--- src/rtl/conv_mac_5x7_pkg.sv ---
// conv_mac_5x7_pkg: constants and types shared by the 5x7 convolution MAC
// and the 45-bit result FIFO it feeds.
//   PX_W / WT_W : signed pixel / weight widths
//   ACC_W       : accumulator and FIFO data width
//   TAPS        : taps per window (5x7, row-major)
//   TAP_W       : width of the tap index
package conv_mac_5x7_pkg;
  localparam int PX_W   = 18;
  localparam int WT_W   = 18;
  localparam int ACC_W  = 45;
  localparam int TAPS   = 35;
  localparam int TAP_W  = 6;
  localparam int PROD_W = PX_W + WT_W;

  localparam logic [TAP_W-1:0] TAP_CNT  = 6'd35;
  localparam logic [TAP_W-1:0] LAST_TAP = 6'd34;

  // Window position tags that travel down the pipeline beside the data.
  typedef struct packed {
    logic valid;
    logic first;
    logic last;
  } tap_tag_t;

  // Sign-extend a product to the accumulator width.
  function automatic logic signed [ACC_W-1:0] sext_prod(input logic signed [PROD_W-1:0] p);
    return {{(ACC_W-PROD_W){p[PROD_W-1]}}, p};
  endfunction
endpackage

--- src/rtl/conv_mac_5x7_mul_pipe.sv ---
// conv_mac_5x7_mul_pipe: registered signed multiplier stage (S1 -> S2).
//   clk, reset : clock and asynchronous active-low reset
//   en_i       : stall; low holds every register
//   tag_i      : S1 window tags (valid/first/last)
//   px_i, wt_i : S1 signed pixel and weight
//   tag_o      : S2 window tags
//   prod_o     : S2 signed product, PX_W+WT_W bits
module conv_mac_5x7_mul_pipe
  import conv_mac_5x7_pkg::*;
(
  input  logic                     clk,
  input  logic                     reset,
  input  logic                     en_i,
  input  tap_tag_t                 tag_i,
  input  logic signed [PX_W-1:0]   px_i,
  input  logic signed [WT_W-1:0]   wt_i,
  output tap_tag_t                 tag_o,
  output logic signed [PROD_W-1:0] prod_o
);

  tap_tag_t                 tag_q;
  logic signed [PROD_W-1:0] prod_q;
  logic signed [PROD_W-1:0] prod_d;

  // Full-width signed product; operands are sign-extended before multiplying.
  always_comb begin
    prod_d = PROD_W'(px_i) * PROD_W'(wt_i);
  end

  // S2 registers; the product only loads when a valid tap is present.
  always_ff @(posedge clk or negedge reset) begin
    if (!reset) begin
      tag_q  <= tap_tag_t'(3'b000);
      prod_q <= {PROD_W{1'b0}};
    end else if (en_i) begin
      tag_q <= tag_i;
      if (tag_i.valid) begin
        prod_q <= prod_d;
      end
    end
  end

  assign tag_o  = tag_q;
  assign prod_o = prod_q;

endmodule

--- src/rtl/conv_mac_5x7.sv ---
// conv_mac_5x7: 5x7 convolution multiply-accumulate feeding a result FIFO.
//   clk, reset          : clock and asynchronous active-low reset
//   enable              : global stall; low freezes all state except weight loads
//   wt_load/addr/data   : weight register file write port (idle only)
//   px_valid/data/last  : pixel stream, px_last marks tap 34 (checked only)
//   px_ready            : pixel accepted when px_valid && px_ready
//   fifo_full           : downstream FIFO full flag
//   fifo_write/data     : result push to the FIFO
//   busy                : window in progress or result pending
//   err                 : sticky protocol error
module conv_mac_5x7
  import conv_mac_5x7_pkg::*;
(
  input  logic                    clk,
  input  logic                    reset,
  input  logic                    enable,
  input  logic                    wt_load,
  input  logic [TAP_W-1:0]        wt_addr,
  input  logic signed [WT_W-1:0]  wt_data,
  input  logic                    px_valid,
  input  logic signed [PX_W-1:0]  px_data,
  input  logic                    px_last,
  output logic                    px_ready,
  input  logic                    fifo_full,
  output logic                    fifo_write,
  output logic signed [ACC_W-1:0] fifo_data,
  output logic                    busy,
  output logic                    err
);

  logic [TAP_W-1:0]         tap_q, tap_d;
  logic signed [WT_W-1:0]   wt_q [TAPS];
  tap_tag_t                 s1_tag_q;
  logic signed [PX_W-1:0]   s1_px_q;
  logic signed [WT_W-1:0]   s1_wt_q;
  tap_tag_t                 s2_tag_s;
  logic signed [PROD_W-1:0] s2_prod_s;
  logic signed [ACC_W-1:0]  acc_q, acc_d;
  logic signed [ACC_W-1:0]  fifo_data_q;
  logic                     out_valid_q, out_valid_d;
  logic                     err_q;

  logic                     px_ready_s, accept_s, fifo_write_s, busy_s;
  logic                     wt_we_s, wt_err_s, is_last_tap_s, last_err_s;
  logic signed [ACC_W-1:0]  prod_ext_s;

  // Handshake, error detection and next-state for counter, accumulator, output.
  always_comb begin
    px_ready_s    = reset & enable & ~(out_valid_q & fifo_full);
    accept_s      = px_valid & px_ready_s;
    fifo_write_s  = reset & enable & out_valid_q & ~fifo_full;
    busy_s        = (tap_q != {TAP_W{1'b0}}) | s1_tag_q.valid | s2_tag_s.valid | out_valid_q;
    // busy_s reflects state before the edge, so a load alongside the first
    // accept of a window still lands; S1 already sampled the old weight.
    wt_we_s       = wt_load & ~busy_s & (wt_addr < TAP_CNT);
    wt_err_s      = wt_load & (busy_s | (wt_addr >= TAP_CNT));
    is_last_tap_s = (tap_q == LAST_TAP);
    last_err_s    = accept_s & (px_last ^ is_last_tap_s);
    tap_d         = accept_s ? (is_last_tap_s ? 6'd0 : tap_q + 6'd1) : tap_q;
    prod_ext_s    = sext_prod(s2_prod_s);
    acc_d         = s2_tag_s.first ? prod_ext_s : acc_q + prod_ext_s;
    // A new result cannot meet a pending one: a window needs 35 accepts.
    out_valid_d   = (s2_tag_s.valid & s2_tag_s.last) ? 1'b1 :
                    (fifo_write_s ? 1'b0 : out_valid_q);
  end

  // Weight register file: no reset so coefficients survive a pipeline reset.
  always_ff @(posedge clk) begin
    if (wt_we_s) begin
      wt_q[wt_addr] <= wt_data;
    end
  end

  // Tap counter, S1 capture, S3 accumulate, output register and sticky error.
  always_ff @(posedge clk or negedge reset) begin
    if (!reset) begin
      tap_q       <= 6'd0;
      s1_tag_q    <= tap_tag_t'(3'b000);
      s1_px_q     <= {PX_W{1'b0}};
      s1_wt_q     <= {WT_W{1'b0}};
      acc_q       <= {ACC_W{1'b0}};
      fifo_data_q <= {ACC_W{1'b0}};
      out_valid_q <= 1'b0;
      err_q       <= 1'b0;
    end else begin
      // Weight-load errors are flagged even while stalled.
      err_q <= err_q | wt_err_s | last_err_s;
      if (enable) begin
        tap_q          <= tap_d;
        s1_tag_q.valid <= accept_s;
        s1_tag_q.first <= (tap_q == 6'd0);
        s1_tag_q.last  <= is_last_tap_s;
        if (accept_s) begin
          s1_px_q <= px_data;
          s1_wt_q <= wt_q[tap_q];
        end
        if (s2_tag_s.valid) begin
          acc_q <= acc_d;
          if (s2_tag_s.last) begin
            fifo_data_q <= acc_d;
          end
        end
        out_valid_q <= out_valid_d;
      end
    end
  end

  conv_mac_5x7_mul_pipe u_mul (
    .clk    (clk),
    .reset  (reset),
    .en_i   (enable),
    .tag_i  (s1_tag_q),
    .px_i   (s1_px_q),
    .wt_i   (s1_wt_q),
    .tag_o  (s2_tag_s),
    .prod_o (s2_prod_s)
  );

  assign px_ready   = px_ready_s;
  assign fifo_write = fifo_write_s;
  assign fifo_data  = fifo_data_q;
  assign busy       = busy_s;
  assign err        = err_q;

endmodule

--- config.mk ---
export PLATFORM = ihp-sg13g2
export DESIGN_NAME = conv_mac_5x7
export DESIGN_NICKNAME = d
export VERILOG_FILES = /design/src/rtl/conv_mac_5x7_pkg.sv /design/src/rtl/conv_mac_5x7_mul_pipe.sv /design/src/rtl/conv_mac_5x7.sv
export SDC_FILE = /design/constraint.sdc
export NUM_CORES = 2
export LEC_CHECK = 0
export BUFFER_PORTS_ARGS = -buffer_cell sg13g2_buf_1
export CAP_MARGIN = 10
export CORE_UTILIZATION = 49
export DETAILED_ROUTE_END_ITERATION = 8
export HOLD_SLACK_MARGIN = 0.02
export PLACE_DENSITY = 0.66
export SYNTH_ARGS = -nofsm -noshare
export SYNTH_HDL_FRONTEND = slang
export SYNTH_SLANG_ARGS = --single-unit
--- constraint.sdc ---
create_clock -name clk -period 6 [get_ports clk]
set_input_delay 1.2 -clock clk [delete_from_list [all_inputs] [get_ports clk]]
set_output_delay 1.2 -clock clk [all_outputs]
set_load 0.01 [all_outputs]
# Yosys cells after proc, flatten, opt, wreduce, memory -nomap -nowiden
# Memory sizes are Yosys's and may differ from the RTL's. A register that Yosys moved wholly into a read port is not among the register bits.
# Cells that the tools add are included.
# word_totals
in_bits,49
ramBits,630
word_cells,56
output_inout_bits,49
reg_bits,158
n_memories,1
# mem_list
memory,depth,width,read_ports,rd_ports_with_merged_regs,wr,line_no,text
wt_q,35,18,1,1,1,conv_mac_5x7.sv:32,logic signed [WT_W-1:0] wt_q [TAPS];
# op_classes
mul,1
bitwise,21
eq_ne,1
mux,6
n_lt_le_gt_ge,2
reduce_logical,9
add_sub_neg,2
# op_table
operator,count
adder 45 x 36 -> 45 bit,1
two-way mux 45 bit,1
multiplier 18 x 18 -> 36 bit,1
bitwise AND 1 bit,11
AND reduction 2 bit,4
"adder 6 x 1 -> 6 bit, second input constant",1
"== test 6 bit, second input constant",1
"greater-or-equal comparator 6 bit, second input constant",1
logical NOT 6 bit,1
"less-than comparator 6 bit, second input constant",1
two-way mux 6 bit,1
bitwise OR 1 bit,6
nonzero test 6 bit,1
two-way mux 1 bit,4
inverter 1 bit,3
AND reduction 3 bit,1
nonzero test 2 bit,1
logical NOT 1 bit,1
XOR 1 bit,1

# Logic depth before layout (Yosys ltp)
# logic_depth
depth_word,9
ltp_mapped,40
depth_no_buf,29

# Cells and area by module
# A second synthesis with hierarchy kept.
# unflattened
hier_cells,6162
area_unflattened_um2,102544.1
# modules_own_cells
module,instances,area_each_um2,cells_per_inst,seq_area_each_um2
conv_mac_5x7,1,71049.2,3192,37574.4
conv_mac_5x7_mul_pipe,1,31494.9,2970,1910.6

# Least setup slack after synthesis
# OpenSTA, ideal clock, no wires.
# synth_timing
path_type,flip-flop to flip-flop
startpoint,register s1_px_q[4]
endpoint,"register u_mul.prod_q[35], in the netlist u_mul.prod_o[35]"
required_time_ns,5.873
synth_period_minus_slack_ns,3.928
arrival_ns,3.801
setup_time_ns,0.127
slack_ns,2.072
n_path_buf,8
stages_incl_launch_ff,36
cell_sequence,dfrbpq_1 > buf_16 > buf_16 > buf_8 > nand2_1 > o21ai_1 > nand2_1 > xnor2_1 > xnor2_1 > or3_1 > buf_1 > a22oi_1 > or3_1 > buf_2 > and3_1 > buf_4 > mux2_1 > nand4_1 > xnor2_1 > and2_1 > buf_2 > or4_1 > a21o_1 > a221oi_1 > a221oi_1 > o21ai_1 > a21o_1 > a21oi_2 > or2_1 > buf_4 > nand2_1 > a22oi_1 > nor4_1 > nor3_2 > xnor2_1 > o21ai_1
# synth_between
elab_chain_cells,1
# synth_lines
element,line_no,text
from (decl),conv_mac_5x7.sv:34,logic signed [PX_W-1:0] s1_px_q;
from (signal assigned),conv_mac_5x7.sv:79,s1_px_q <= {PX_W{1'b0}};
from (signal assigned),conv_mac_5x7.sv:94,s1_px_q <= px_data;
multiplier 18 x 18 -> 36 bit,conv_mac_5x7_mul_pipe.sv:27,prod_d = PROD_W'(px_i) * PROD_W'(wt_i);
to (signal assigned),conv_mac_5x7_mul_pipe.sv:34,prod_q <= {PROD_W{1'b0}};
to (signal assigned),conv_mac_5x7_mul_pipe.sv:38,prod_q <= prod_d;
to (decl),conv_mac_5x7_mul_pipe.sv:22,logic signed [PROD_W-1:0] prod_q;
# Every way passes these cells.
# A chain may end at the register's enable or synchronous reset.

# Final worst setup path
# layout_timing
startpoint,register s1_wt_q[8] (read register of wt_q)
endpoint,"register u_mul.prod_q[34], in the netlist u_mul.prod_o[34]"
# layout_between
elab_chain_cells,1
# layout_lines
element,line_no,text
from (decl),conv_mac_5x7.sv:35,logic signed [WT_W-1:0] s1_wt_q;
multiplier 18 x 18 -> 36 bit,conv_mac_5x7_mul_pipe.sv:27,
# Every way passes these cells.

==> impl_metrics.env <==
export IMPL_worstSetupEndpointType="flop"
export IMPL_initialDrtViolationCount=2617
export IMPL_wl_um=190500
export IMPL_crit_arrival_ns=5.32
export IMPL_leakagePower_nw=6679
export IMPL_preCtsSetupSlack_ns=0.9562
export IMPL_cts_buffers=118
export IMPL_min_path_cells=2
export IMPL_ctsResizeCount=0
export IMPL_htree_levels=4
export IMPL_failed_checks="max-fanout violations"
export IMPL_clockBufferDepth=3
export IMPL_num_antenna_cells=0
export IMPL_powerDensity_nw_per_um2=178.7
export IMPL_via_count=42810
export IMPL_max_freq_mhz=196.5
export IMPL_grt_pass1_vias=42500
export IMPL_rows=120
export IMPL_final_nets=6798
export IMPL_ios=98
export IMPL_synth_most_common_cell="dfrbpq_1"
export IMPL_grt_overflow=0
export IMPL_clk_pin_slew_ns=0.03
export IMPL_drive_above_1_share=0.02722
export IMPL_maxCapViolCount=0
export IMPL_r2r_worst_path_cells=30
export IMPL_vias_per_cell=6.333
export IMPL_critical_path_max_fanout=8
export IMPL_slowest_delay_ns=0.32
export IMPL_grt_pass1_wl_um=293300
export IMPL_setup_slack_ns=0.9110
export IMPL_pwr_share_comb=0.324
export IMPL_sequentialPowerShare=0.435
export IMPL_port_buffers=97
export IMPL_drtAntennaViolNets=0
export IMPL_synth_seq_cells=806
export IMPL_period_share=0.8482
export IMPL_drtPass1Iterations=5
export IMPL_areaGrowthSynthToFinish_pct=7.491
export IMPL_drv_fanout=1
export IMPL_setup_tns_ns=0
export IMPL_critPathRequiredTime_ns=6.23
export IMPL_start_util=0.4947
export IMPL_die_area_um2=242500
export IMPL_synthCells=6025
export IMPL_synth_seq_area_share=0.3851
export IMPL_holdPathEnd="fifo_data[19]"
export IMPL_drc_errors=0
export IMPL_ir_drop_uv=5418
export IMPL_hold_start="fifo_data[19]"
export IMPL_synth_area_per_cell_um2=17.02
export IMPL_finalMaxSlewViolations=0
export IMPL_r2r_slack_ns=0.91
export IMPL_worst_slew_pin_slew_ns=1.437
export IMPL_finClkSkew_ns=0.03008
export IMPL_core_area_um2=207300
export IMPL_reg2reg_from="s1_wt_q[8]"
export IMPL_ys_warn_count=1
export IMPL_timing_hold_violations_final=0
export IMPL_finalSetupViolCount=0
export IMPL_root_buffer="buf_16"
export IMPL_synth_common_cells="806 x dfrbpq_1, 701 x nand2_1, 696 x mux2_1"
export IMPL_numClockSinks=806
export IMPL_critPathKind="reg -> reg"
export IMPL_route_top_layer_used="Metal5"
export IMPL_wl_metal2_um=105800
export IMPL_status="finished with violations"
export IMPL_track_usage=0.09914
export IMPL_die_w_um=492.5
export IMPL_cts_hold_buf=0
export IMPL_grt_antenna_before_repair=1
export IMPL_synth_top_area_cell="dfrbpq_1"
export IMPL_cts_tree="done"
export IMPL_grt_max_degree=17
export IMPL_hold_class="reg -> reg"
export IMPL_cpMostUsedCell="o21ai_1"
export IMPL_layout_min_cycle_time_ns=5.089
export IMPL_crit_slowest_cell="nand4_1"
export IMPL_slew_headroom=0.4269
export IMPL_rsz0062_at_grt="false"
export IMPL_dp_hpwl_um=151400
export IMPL_power_frac_clock=0.241
export IMPL_nWellTaps=0
export IMPL_route_metal3_wl_um=77190
export IMPL_fp_dieH_um=492.5
export IMPL_clkLatencyLatePin_ns=0.38
export IMPL_metal4WireLength_um=7266
export IMPL_synth_top_area_frac=0.3851
export IMPL_worst_r2r_endpoint="u_mul.prod_o[34]"
export IMPL_gp_congestion=0.4808
export IMPL_swShare=0.2770
export IMPL_netlist_area_um2=102500
export IMPL_cts_setup_buffers=0
export IMPL_power_switching_w=0.005456
export IMPL_yosysUniqueCellTypes=41
export IMPL_critPathLaunchType="flop"
export IMPL_p_int_w=0.01423
export IMPL_ys_flop_type="dfrbpq_1"
export IMPL_wl_per_cell_um=28.18
export IMPL_synth_top_cells_by_area="dfrbpq_1 39%, mux2_1 12%, xnor2_1 8.0%"
[cell usage in the layout (no fill, tap or decap), types with 12 or more instances in the layout]
cell      Yosys  routed
dfrbpq_1    806     806
nand2_1     701     701
mux2_1      696     696
buf_1       427     643
tiehi         1     630
xnor2_1     562     562
o21ai_1     506     506
nor2_1      328     328
a21oi_1     286     286
mux4_1      170     170
xor2_1      163     163
inv_1       140     142
buf_16       17     129
nor3_1      116     116
nand2b_1    108     108
a22oi_1     104     104
and2_1       83      83
a21o_1       83      83
nor2b_1      81      81
or2_1        77      77
nand3_1      69      69
nand4_1      69      69
a221oi_1     65      65
and3_1       23      23
or3_1        23      23
nor4_1       18      18
a21oi_2      17      17
nand3b_1     12      12
nand2_2      12      12
[state kept, by name, summed over array words and instances (netlist names)]
signal	cells
wt_q	630
u_mul.prod_o	36
acc_q	45
s1_px_q	18
s1_wt_q	18
out_valid_q	1
tap_q	6
u_mul.tag_o	3
s1_tag_q	3
err	1
fifo_data	45
[power groups by stage]
| stage | logic [W] | registers [W] | clock network (W) |
|---|---|---|---|
| floorplan | 0.00580 | 0.00831 | 0 |
| global placement | 0.00625 | 0.00860 | 0 |
| detailed placement | 0.00636 | 0.00862 | 0 |
| CTS | 0.00638 | 0.00856 | 0.00479 |
| global route | 0.00697 | 0.00863 | 0.00498 |
| finish | 0.00639 | 0.00856 | 0.00475 |
[worst max path at each step]
stage / start / to / slack (ns) / cells past startpoint
2_1_floorplan: s1_px_q[4] / u_mul.prod_o[35] / 2.07 / 35
3_3_place_gp: s1_wt_q[8] / u_mul.prod_o[34] / 1.05 / 30
3_5_place_dp: s1_px_q[11] / u_mul.prod_o[34] / 0.96 / 31
4_1_cts: s1_wt_q[8] / u_mul.prod_o[34] / 0.84 / 30
5_1_grt: s1_wt_q[8] / u_mul.prod_o[34] / 0.42 / 30
6_report: s1_wt_q[8] / u_mul.prod_o[34] / 0.91 / 30
[worst max-delay path: cells and delay by family (launching register included)]
family                 cells  cell delay (ns)
AND/OR/NAND/NOR            5             0.86
XOR/XNOR                   7             1.28
flip-flops                 1             0.25
AO/OA/AOI/OAI             16             2.00
buffers and inverters      2             0.53
[metal layers]
layer / vias to the layer above / track usage
Metal2: 19590 / 0.2576
Metal5: - / 0
Metal1: 22180 / -
Metal3: 1024 / 0.1464
Metal4: 18 / 0.002997
[metrics by stage]
step / hold slack [ns] / std cells / power (W) / cell area (µm²) / utilization
finish: 0.2758 / 6760 / 0.01969 / 110200 / 0.5318
global route: 0.2907 / 6760 / 0.02058 / 110200 / 0.5318
CTS: 0.2815 / 6760 / 0.01973 / 110200 / 0.5318
detailed placement: 0.2740 / 6629 / 0.01498 / 104400 / 0.5035
global placement: 0.2704 / 6629 / 0.01485 / 104400 / 0.5035
floorplan: 0.2679 / 6654 / 0.01411 / 107100 / -
[cells by family after synthesis]
logic type / Yosys count / synth area share
other: 1 / 0.00007078
AO/OA/AOI/OAI: 1062 / 0.1031
multiplexers: 866 / 0.1863
XOR/XNOR: 725 / 0.1026
AND/OR/NAND/NOR: 1751 / 0.1425
buffers and inverters: 814 / 0.08030
flip-flops: 806 / 0.3851
[area by class of cell]
type | instances | area, µm²
clock inverters | 2 | 10.89
clock buffers | 129 | 5851
flip-flops and latches | 806 | 39490
repair buffers | 649 | 4727
multi-input cells | 4404 | 54820
tie cells | 630 | 4572
fillers | 11230 | 97050
inverters | 140 | 762.0
Note: power is estimated with default switching activity, not from simulation.
